$ cat config.mk
export PLATFORM = ihp-sg13g2
export DESIGN_NAME = bin2bcd_seq
export DESIGN_NICKNAME = d
export VERILOG_FILES = /design/src/rtl/bin2bcd_seq_pkg.sv /design/src/rtl/bin2bcd_seq_add3_cell.sv /design/src/rtl/bin2bcd_seq.sv
export SDC_FILE = /design/constraint.sdc
export NUM_CORES = 1
export LEC_CHECK = 0
export BUFFER_PORTS_ARGS = -buffer_cell sg13g2_buf_4
export CAP_MARGIN = 40
export CORE_UTILIZATION = 40
export CTS_BUF_LIST = sg13g2_buf_8
export DETAILED_ROUTE_END_ITERATION = 8
export GPL_TIMING_DRIVEN = 0
export PLACE_DENSITY = 0.67
export SLEW_MARGIN = 20
export SYNTH_ARGS = -nofsm -noshare
export SYNTH_HDL_FRONTEND = slang
export SYNTH_SLANG_ARGS = --single-unit
export TNS_END_PERCENT = 5
$ cat constraint.sdc
create_clock -name clk -period 1.47 [get_ports clk]
set_clock_uncertainty 0.05 [all_clocks]
set_input_delay 0.147 -clock clk [delete_from_list [all_inputs] [get_ports clk]]
set_output_delay 0.147 -clock clk [all_outputs]
set_load 0.02 [all_outputs]
$ cat src/rtl/bin2bcd_seq_pkg.sv
// Shared definitions for the calculator display path: FSM state encoding
// and elaboration-time sizing helpers for the binary-to-BCD converter.
package bin2bcd_seq_pkg;

  localparam logic [1:0] ST_IDLE  = 2'b00;
  localparam logic [1:0] ST_SHIFT = 2'b01;
  localparam logic [1:0] ST_DONE  = 2'b10;

  // Iteration counter must hold the value WIDTH itself.
  function automatic int cnt_width(input int width);
    return $clog2(width + 1);
  endfunction

  // Number of decimal digits needed for the largest WIDTH-bit value.
  function automatic int min_digits(input int width);
    longint unsigned v;
    int              n;
    if (width >= 64)
      v = 64'hFFFF_FFFF_FFFF_FFFF;
    else
      v = (64'd1 << width) - 64'd1;
    n = 1;
    while (v >= 64'd10) begin
      v = v / 64'd10;
      n = n + 1;
    end
    return n;
  endfunction

endpackage

$ cat src/rtl/bin2bcd_seq_add3_cell.sv
// Double-dabble correction for one BCD digit: digits of 5 or more get +3
// so the following left shift carries correctly into the next digit.
module bcd_add3_cell (
  input  logic [3:0] din,
  output logic [3:0] dout
);

  assign dout = (din >= 4'd5) ? (din + 4'd3) : din;

endmodule

$ cat src/rtl/bin2bcd_seq.sv
// Sequential shift-and-add-3 binary-to-BCD converter, one input bit per clock.
// Result appears on bcd together with a one-cycle done pulse WIDTH+1 cycles after start.
module bin2bcd_seq
  import bin2bcd_seq_pkg::*;
#(
  parameter int WIDTH  = 8,
  parameter int DIGITS = 3
) (
  input  logic                  clk,
  input  logic                  rst,
  input  logic                  start,
  input  logic [WIDTH-1:0]      bin,
  output logic                  busy,
  output logic                  done,
  output logic [4*DIGITS-1:0]   bcd
);

  localparam int CW = cnt_width(WIDTH);
  localparam int BW = 4 * DIGITS;

  if (WIDTH < 1) begin : g_bad_width
    $error("bin2bcd_seq: WIDTH must be at least 1");
  end
  if (DIGITS < min_digits(WIDTH)) begin : g_bad_digits
    $error("bin2bcd_seq: DIGITS too small to represent 2^WIDTH-1");
  end

  logic [1:0]       state;
  logic [CW-1:0]    cnt;
  logic [WIDTH-1:0] bin_sr;
  logic [BW-1:0]    work;
  logic [BW-1:0]    corrected;
  logic [BW+WIDTH-1:0] shifted;
  logic [BW-1:0]    work_next;
  logic [WIDTH-1:0] bin_next;
  logic             accept;
  logic             last_iter;

  for (genvar d = 0; d < DIGITS; d++) begin : g_cell
    bcd_add3_cell u_cell (
      .din  (work[4*d +: 4]),
      .dout (corrected[4*d +: 4])
    );
  end

  // The top bit of the corrected BCD falls off; the loop invariant keeps it zero.
  assign shifted   = {corrected, bin_sr} << 1;
  assign work_next = shifted[BW+WIDTH-1:WIDTH];
  assign bin_next  = shifted[WIDTH-1:0];

  assign accept    = start && ((state == ST_IDLE) || (state == ST_DONE));
  assign last_iter = (state == ST_SHIFT) && (cnt == CW'(1));

  always_ff @(posedge clk) begin
    if (rst) begin
      state  <= ST_IDLE;
      cnt    <= '0;
      bin_sr <= '0;
      work   <= '0;
      bcd    <= '0;
    end else begin
      case (state)
        ST_IDLE, ST_DONE: begin
          if (accept) begin
            state  <= ST_SHIFT;
            cnt    <= CW'(WIDTH);
            bin_sr <= bin;
            work   <= '0;
          end else begin
            state <= ST_IDLE;
          end
        end
        ST_SHIFT: begin
          cnt    <= cnt - CW'(1);
          bin_sr <= bin_next;
          work   <= work_next;
          if (last_iter) begin
            state <= ST_DONE;
            bcd   <= work_next;
          end
        end
        default: state <= ST_IDLE;
      endcase
    end
  end

  assign busy = (state == ST_SHIFT);
  assign done = (state == ST_DONE);

endmodule

==> results of run 1 <==
## registers in the layout, summed over array words and instances (netlist names)
name and flops:
bcd 12, bin_sr 8, cnt 4, state 2, work 12
## worst paths after layout
kind / slack (ns) / to / startpoint / depth (start not counted)
hold / removal: 0.12 / bin_sr[0] / bin[0] / 3
setup reg to reg: 0.16 / bcd[0] / cnt[1] / 6
hold reg to reg: 0.25 / bcd[9] / bcd[9] / 2
setup / recovery: 0.13 / busy / state[1] / 8
## critical path: cells and delay by family, from the launching register on
family	cells	cell delay (ns)
buf+inv	7	0.70
simple gates	1	0.11
flops	1	0.17
## routing by layer
layer | share of wire, % | global-route usage (%) | up-vias
Metal1 | - | - | 853
Metal2 | 55 | 14.31 | 646
Metal3 | 44 | 8.622 | 14
Metal4 | 0.52 | 0 | 0
Metal5 | 0 | 0 | -
## layout make-up
| type | count | area, sq um | area share, % |
|---|---|---|---|
| inverter | 3 | 18.14 | 0.4129 |
| timing repair buffer | 34 | 431.8 | 9.827 |
| clock inverter | 2 | 10.89 | 0.2477 |
| clock buffer | 9 | 212.3 | 4.831 |
| multi-input combinational | 151 | 1457 | 33.15 |
| buffer | 11 | 127.0 | 2.890 |
| sequential | 38 | 1862 | 42.36 |
| tie | 38 | 275.8 | 6.276 |
## power groups by stage
stage	Clock (W)	Sequential, W	Combinational [W]
finish	0.000725	0.00148	0.000199
global route	0.000802	0.00148	0.000221
CTS	0.000748	0.00148	0.000197
detailed placement	0	0.00149	0.000196
global placement	0	0.00149	0.000185
floorplan	0	0.00149	0.000127
## metrics by stage
step	setup slack [ns]	hold slack [ns]
after floorplan	0.5041	0.2254
after global placement	0.3200	0.2427
after detailed placement	0.08795	0.2458
after CTS	0.06534	0.1160
after global routing	0.02204	0.1197
final	0.1264	0.1246
## synthesized netlist by cell type (all sizes together), types with 5 or more instances
master / n / share of area [%]
nand2: 17 / 3.9
nand2b: 7 / 2.0
mux2: 9 / 4.7
nor3: 17 / 5.1
a22oi: 11 / 3.4
buf: 11 / 3.7
nor2b: 5 / 1.3
o21ai: 17 / 4.4
nor2: 40 / 8.6
a21oi: 14 / 4.0
dfrbpq: 38 / 54
## what timing repair did
action	in CTS	in global routing
endpoints found under the setup margin	1	4
pin swaps	0	1
gates resized for setup	2	2
setup buffers	0	0
## cells by family (layout without fill, tap and decap cells)
kind of cell | Yosys count | in the layout | synth area share (%)
other cells | 1 | 38 | 0.2091
xor+xnor | 4 | 4 | 1.673
buf+inv | 14 | 59 | 4.182
compound gates | 44 | 44 | 12.59
flops | 38 | 38 | 53.64
mux | 9 | 9 | 4.705
simple gates | 94 | 94 | 23.00
==> flow_metrics.py, run 1 <==
metrics = {
    "logic_synthesis": {
        "synth_seq_area_share_pct": 53.64,
        "netlist_instances": 204,
        "synth_area_per_cell_sq_um": 17.01,
        "ys_ff_latch": 38,
        "synth.distinct_cells": 29,
        "yosysWarnings": 1,
        "syn_area_sq_um": 3471,
        "synth_ff_type": "dfrbpq_1",
    },
    "drt": {
        "post_drt_wl_per_cell_um": 20.95,
        "metal4_length_um": 31,
        "drt_pre_antenna_iters": 4,
        "via_per_inst": 5.290,
        "drt_iter0_markers": 71,
        "num_vias": 1513,
        "metal2_length_um": 3314,
        "antenna_left": 0,
        "drc_errors": 0,
        "wl_um": 5992,
        "metal3_length_um": 2647,
    },
    "critical_path": {
        "critPathSlowestCell": "dfrbpq_1",
        "worstSetupPathType": "reg -> out",
        "cp-end-kind": "output port",
        "crit_path_max_incr_delay_ns": 0.17,
        "cp_max_fo": 8,
        "crit_required_ns": 1.27,
        "path_cells": "nand2b_2 -> buf_8 -> inv_1 -> buf_4 -> buf_2 -> buf_2 -> buf_4 -> buf_4",
        "cp_common_cell": "buf_4",
        "startpoint_type": "flip-flop",
        "cp_data_arrival_time_ns": 1.15,
    },
    "grt": {
        "grt_pass1_wl_um": 9720,
        "antenna_found_initial": 0,
        "grt_max_degree": 9,
        "grtUsageTotal_pct": 5.568,
        "grt_overflow": 0,
        "grt_pass1_vias": 1522,
    },
    "finish": {
        "diodes": 0,
        "layout_common_cells": "nor2_1 (38), dfrbpq_1 (38), tiehi (38)",
        "final_area_sq_um": 4394,
        "filler_cell_count": 486,
        "area_delta_synth_final_pct": 26.61,
        "drive_gt1_share_pct": 19.23,
        "final_util_pct": 52.29,
        "final_nets": 297,
        "final_cells": 286,
    },
    "timing": {
        "worst_slew_pin_slew_ns": 0.3369,
        "max-slew-margin-rel_pct": 86.56,
        "period_needed_ns": 1.344,
        "hold_viol": 0,
        "setup_viol": 0,
        "drv_slew": 0,
        "fin_crit_sh_pct": 91.40,
        "fanout_violations": 0,
        "rsz0062_at_grt": "no",
        "fmax_ghz": 0.7443,
        "setup_tns_ns": 0,
    },
    "power": {
        "p_comb_share_pct": 8.3,
        "p_int_w": 0.002001,
        "seq_power_share_pct": 61.5,
        "p_sw_w": 0.0003978,
        "total_power_w": 0.002399,
        "p_per_area_nw_per_um2": 545.9,
        "p_sw_share_pct": 16.58,
        "p_leak_nw": 275.1,
        "peakVddDrop_uv": 3426,
        "clockPowerShare_pct": 30.2,
    },
    "floorplanning": {
        "num_tap_cells": 0,
        "initial_core_util_pct": 41.30,
        "dieArea_sq_um": 16420,
        "die_y_um": 128.2,
        "rows": 24,
        "io_pins": 25,
        "fp.coreArea_sq_um": 8404,
        "die_x_um": 128.2,
    },
    "place": {
        "io_buffers": 24,
        "gp_congestion": 0.4669,
        "placed_cell_area_sq_um": 4160,
        "place_hpwl_um": 4520,
        "placed_cells": 275,
    },
    "job": {
        "drv_cap": 0,
    },
    "clock_network": {
        "worstSkewPairLatency_ns": 0.17,
        "clk_path_buf_depth": 2,
        "cts_tree": "done",
        "cts_hold_buf": 0,
        "clockRootBuffer": "buf_8",
        "cts.sinks": 38,
        "h-tree-depth": 3,
        "clkSlewWorstSetupHoldPaths_ns": 0.03,
        "cts_made_buffers": 9,
    },
    "outcome": {
        "status": "finished, final reports clean",
    },
    "min_path": {
        "min_path_type": "in -> reg",
    },
}
Power figures use the tool's default switching activity.
==> run 2: changes to the inputs <==
CAP_MARGIN = 20   (was 40)
CORE_UTILIZATION = 63   (was 40)
PLACE_DENSITY = 0.95   (was 0.67)
==> flow_metrics.py, run 2 (synthesized netlist as in run 1, its figures left out) <==
metrics = {
    "power": {
        "p_leak_nw": 86.24,
        "p_comb_share_pct": 8.5,
        "total_power_w": 0.002400,
        "clockPowerShare_pct": 30.0,
        "p_per_area_nw_per_um2": 543.6,
        "p_sw_share_pct": 16.59,
        "seq_power_share_pct": 61.5,
        "p_sw_w": 0.0003980,
        "peakVddDrop_uv": 6809,
        "p_int_w": 0.002002,
    },
    "timing": {
        "setup_viol": 0,
        "setup_tns_ns": 0,
        "hold_viol": 0,
        "max-slew-margin-rel_pct": 87.72,
        "fmax_ghz": 0.7302,
        "drv_slew": 0,
        "fanout_violations": 0,
        "worst_slew_pin_slew_ns": 0.3080,
        "period_needed_ns": 1.369,
        "rsz0062_at_grt": "no",
        "fin_crit_sh_pct": 93.16,
    },
    "critical_path": {
        "crit_path_max_incr_delay_ns": 0.21,
        "r2r-end": "bcd[0]",
        "cp_common_cell": "buf_4",
        "cp_num_cells": 8,
        "cp_top_family": "buffers and inverters",
        "cp_max_fo": 8,
        "critPathSlowestCell": "dfrbpq_1",
        "startpoint_type": "flip-flop",
        "rr_worst_depth": 6,
        "cp-end-kind": "output port",
        "cp_num_buf_inv": 7,
        "ff2ff_setup_slack_ns": 0.19,
        "cp_data_arrival_time_ns": 1.17,
        "r2r-start": "cnt[1]",
        "worstSetupPathType": "reg -> out",
        "path_cells": "nand2b_2 -> buf_8 -> inv_1 -> buf_4 -> buf_2 -> buf_2 -> buf_4 -> buf_4",
        "crit_required_ns": 1.27,
    },
    "clock_network": {
        "cts.sinks": 38,
        "cts_hold_buf": 0,
        "cts_made_buffers": 9,
        "h-tree-depth": 3,
        "worstSkewPairLatency_ns": 0.16,
        "clk_path_buf_depth": 2,
        "cts_tree": "done",
        "clkSlewWorstSetupHoldPaths_ns": 0.03,
        "clockRootBuffer": "buf_8",
    },
    "finish": {
        "diodes": 0,
        "top_regs": "bcd (12), work (12), bin_sr (8)",
        "layout_common_cells": "nor2_1 (38), dfrbpq_1 (38), tiehi (38)",
        "final_nets": 300,
        "area_delta_synth_final_pct": 27.18,
        "drive_gt1_share_pct": 18.69,
    },
    "grt": {
        "grt_pass1_wl_um": 10580,
        "antenna_found_initial": 0,
        "grt_pass1_vias": 1649,
        "grt_overflow": 0,
        "grtUsageTotal_pct": 7.976,
        "grt_max_degree": 9,
    },
    "drt": {
        "wl_um": 6490,
        "antenna_left": 0,
        "drt_pre_antenna_iters": 4,
        "drt_iter0_markers": 106,
        "post_drt_wl_per_cell_um": 22.46,
        "drc_errors": 0,
        "num_vias": 1636,
        "via_per_inst": 5.661,
    },
    "place": {
        "place_hpwl_um": 4818,
        "io_buffers": 24,
        "gp_congestion": 0.4682,
    },
    "floorplanning": {
        "die_x_um": 109.2,
        "dieArea_sq_um": 11930,
        "initial_core_util_pct": 65.38,
        "rows": 19,
        "num_tap_cells": 0,
        "io_pins": 25,
        "die_y_um": 109.2,
        "fp.coreArea_sq_um": 5309,
    },
    "outcome": {
        "status": "finished, final reports clean",
    },
    "job": {
        "drv_cap": 0,
    },
    "min_path": {
        "hp-start": "bin[0]",
        "hold_path_depth": 3,
        "min_path_type": "in -> reg",
        "holdPathEnd": "bin_sr[0]",
    },
}
## run 2: cell types whose count changed in the layout (fill, tap and decap cells not counted)
cell	before	now
buf_1	11	15
buf_2	6	5
## run 2: worst max-delay path by stage
stage	startpoint	end	slack, ns
6_report	state[0]	busy	0.10
5_1_grt	state[0]	busy	0.00008
4_1_cts	state[0]	busy	0.05
3_5_place_dp	state[0]	work[3]	0.07
3_3_place_gp	state[1]	bcd[3]	0.35
2_1_floorplan	state[1]	bcd[3]	0.50
## run 2: metrics by stage
step                      std cells  setup WS [ns]  area [sq um]  utilization, %  hold slack, ns
after floorplan                 241         0.5041          3739               -          0.2254
after global placement          265         0.3532          4088           77.00          0.2417
after detailed placement        275        0.07356          4160           78.37          0.2569
after CTS                       286        0.05466          4387           82.64          0.1321
after global routing            289     0.00007727          4414           83.15          0.1434
final                           289         0.1006          4414           83.15          0.1378
## run 2: timing repair
action	CTS	global route
setup endpoints to repair	1	6
resized for setup	2	1
pin swaps	0	1
setup buffers	0	3
## run 2: metal layers
layer / wire length, um / up-vias / part of all wire, % / GRT usage, %
Metal5: 0 / - / 0 / 0
Metal4: 241 / 0 / 3.7 / 0
Metal3: 2667 / 47 / 41 / 11.05
Metal2: 3581 / 733 / 55 / 22.44
Metal1: - / 856 / - / -
## run 2: final cells by class
class | count | area [sq um]
flip-flops and latches | 38 | 1862
tie cells | 38 | 275.8
repair buffers | 37 | 451.8
fillers | 205 | 894.5
multi-input cells | 151 | 1457
clock inverters | 2 | 10.89
clock buffers | 9 | 212.3
plain buffers | 11 | 127.0
inverters | 3 | 18.14
## run 2: power groups by stage
stage	combinational (W)	sequential (W)	clock [W]
floorplan	0.000127	0.00149	0
global placement	0.000181	0.00149	0
detailed placement	0.000196	0.00149	0
CTS	0.000199	0.00148	0.000725
global route	0.000225	0.00148	0.000759
finish	0.000205	0.00148	0.000719
## run 2: worst reg2reg max path: stages (launching register included)
cell and delay (ns):
dfrbpq_1 0.20, or2_1 0.17, nor3_2 0.20, buf_8 0.13
buf_1 0.23, nand2_2 0.12, a21oi_2 0.07
==> run 3: changes to the inputs <==
CORE_MARGIN = 22   (was not set)
==> flow_metrics.py, run 3 (synthesized netlist as in run 1, its figures left out) <==
metrics = {
    "critical_path": {
        "worstSetupPathType": "reg -> out",
        "cp_num_buf_inv": 7,
        "startpoint_type": "flip-flop",
        "cp_max_fo": 8,
        "cp_top_family": "buffers and inverters",
        "cp_common_cell": "buf_4",
        "crit_path_max_incr_delay_ns": 0.22,
        "crit_required_ns": 1.27,
        "cp_data_arrival_time_ns": 1.19,
        "path_cells": "nand2b_2 -> buf_8 -> inv_1 -> buf_4 -> buf_2 -> buf_2 -> buf_4 -> buf_4",
        "cp-end-kind": "output port",
        "critPathSlowestCell": "dfrbpq_1",
    },
    "timing": {
        "rsz0062_at_grt": "no",
        "fin_crit_sh_pct": 94.17,
        "drv_slew": 0,
        "fmax_ghz": 0.7224,
        "hold_viol": 0,
        "setup_viol": 0,
        "max-slew-margin-rel_pct": 88.77,
        "fanout_violations": 0,
        "setup_tns_ns": 0,
        "worst_slew_pin_slew_ns": 0.2817,
        "period_needed_ns": 1.384,
    },
    "power": {
        "p_per_area_nw_per_um2": 543.2,
        "p_leak_nw": 85.17,
        "peakVddDrop_uv": 7082,
    },
    "grt": {
        "grt_pass1_wl_um": 10920,
        "grt_pass1_vias": 1762,
        "antenna_found_initial": 0,
        "grt_overflow": 0,
        "grtUsageTotal_pct": 7.215,
        "grt_max_degree": 9,
    },
    "floorplanning": {
        "dieArea_sq_um": 13980,
        "die_y_um": 118.2,
        "die_x_um": 118.2,
        "io_pins": 25,
        "rows": 19,
        "num_tap_cells": 0,
        "fp.coreArea_sq_um": 5309,
        "initial_core_util_pct": 65.38,
    },
    "place": {
        "gp_congestion": 0.5008,
        "io_buffers": 24,
        "place_hpwl_um": 5022,
        "placed_cells": 275,
    },
    "drt": {
        "metal3_length_um": 2744,
        "metal2_length_um": 3491,
        "drt_pre_antenna_iters": 4,
        "via_per_inst": 5.907,
        "post_drt_wl_per_cell_um": 23.62,
        "wl_um": 6849,
        "drc_errors": 0,
        "num_vias": 1713,
        "antenna_left": 0,
        "drt_iter0_markers": 89,
        "metal4_length_um": 601,
    },
    "clock_network": {
        "clockRootBuffer": "buf_8",
        "cts.sinks": 38,
        "clk_path_buf_depth": 2,
        "cts_hold_buf": 0,
        "cts_made_buffers": 9,
        "clkSlewWorstSetupHoldPaths_ns": 0.03,
        "worstSkewPairLatency_ns": 0.17,
        "h-tree-depth": 3,
        "cts_tree": "done",
    },
    "finish": {
        "filler_cell_count": 210,
        "top_regs": "bcd (12), work (12), bin_sr (8)",
        "final_nets": 301,
        "layout_common_cells": "nor2_1 (38), dfrbpq_1 (38), tiehi (38)",
        "area_delta_synth_final_pct": 27.39,
        "final_cells": 290,
        "diodes": 0,
        "drive_gt1_share_pct": 18.62,
    },
    "job": {
        "drv_cap": 0,
    },
    "outcome": {
        "status": "finished, final reports clean",
    },
    "min_path": {
        "min_path_type": "in -> reg",
    },
}
[run 3: cell count changes in the layout (fill, tap and decap cells not counted), sizes merged]
| cell | delta |
|---|---|
| buf | +1 |
[run 3: through the flow]
step	area (sq um)	utilization (%)	power (W)	setup slack (ns)	hold WS (ns)
2_1_floorplan	3739	-	0.001613	0.5041	0.2254
3_3_place_gp	4088	77.00	0.001667	0.3610	0.2401
3_5_place_dp	4160	78.37	0.001684	0.08205	0.2512
4_1_cts	4387	82.64	0.002405	0.04986	0.1247
5_1_grt	4422	83.29	0.002471	0.01828	0.1242
6_report	4422	83.29	0.002402	0.08566	0.1297
[run 3: worst min-delay path: stages]
cell and delay (ns):
buf_4 0.06, a22oi_1 0.07, nor2_1 0.04
[run 3: path summary, 6_finish.rpt]
path                               start        end  slack (ns)  depth (start not counted)
worst max-delay path            state[0]       busy        0.09                          8
worst min-delay path              bin[0]  bin_sr[0]        0.13                          3
worst max register to register    cnt[0]     bcd[5]        0.20                          6
worst min register to register    bcd[1]     bcd[1]        0.26                          2
[run 3: power by group]
part           switching, W  total [W]  internal, W
Clock              0.000266   0.000718     0.000453
Combinational      0.000113   0.000206    0.0000924
Sequential        0.0000212    0.00148      0.00146
Total              0.000400    0.00240      0.00200
[run 3: final cells by class]
type / instances / area [sq um] / share of cell area, %
flip-flops and latches: 38 / 1862 / 42.10
multi-input cells: 151 / 1457 / 32.95
repair buffers: 38 / 459.0 / 10.38
tie cells: 38 / 275.8 / 6.237
clock buffers: 9 / 212.3 / 4.801
plain buffers: 11 / 127.0 / 2.872
inverters: 3 / 18.14 / 0.4103
clock inverters: 2 / 10.89 / 0.2462
[run 3: what timing repair did]
action / CTS / global route
endpoints found under the setup margin: 1 / 6
pin swaps: 0 / 1
setup buffers: 0 / 4
resized for setup: 2 / 1
[run 3: metal layers]
| layer | vias to the layer above | part of all wire, % | track usage [%] |
|---|---|---|---|
| Metal5 | - | 0.18 | 0 |
| Metal4 | 3 | 8.8 | 1.098 |
| Metal3 | 85 | 40 | 10.18 |
| Metal2 | 769 | 51 | 18.83 |
| Metal1 | 856 | - | - |
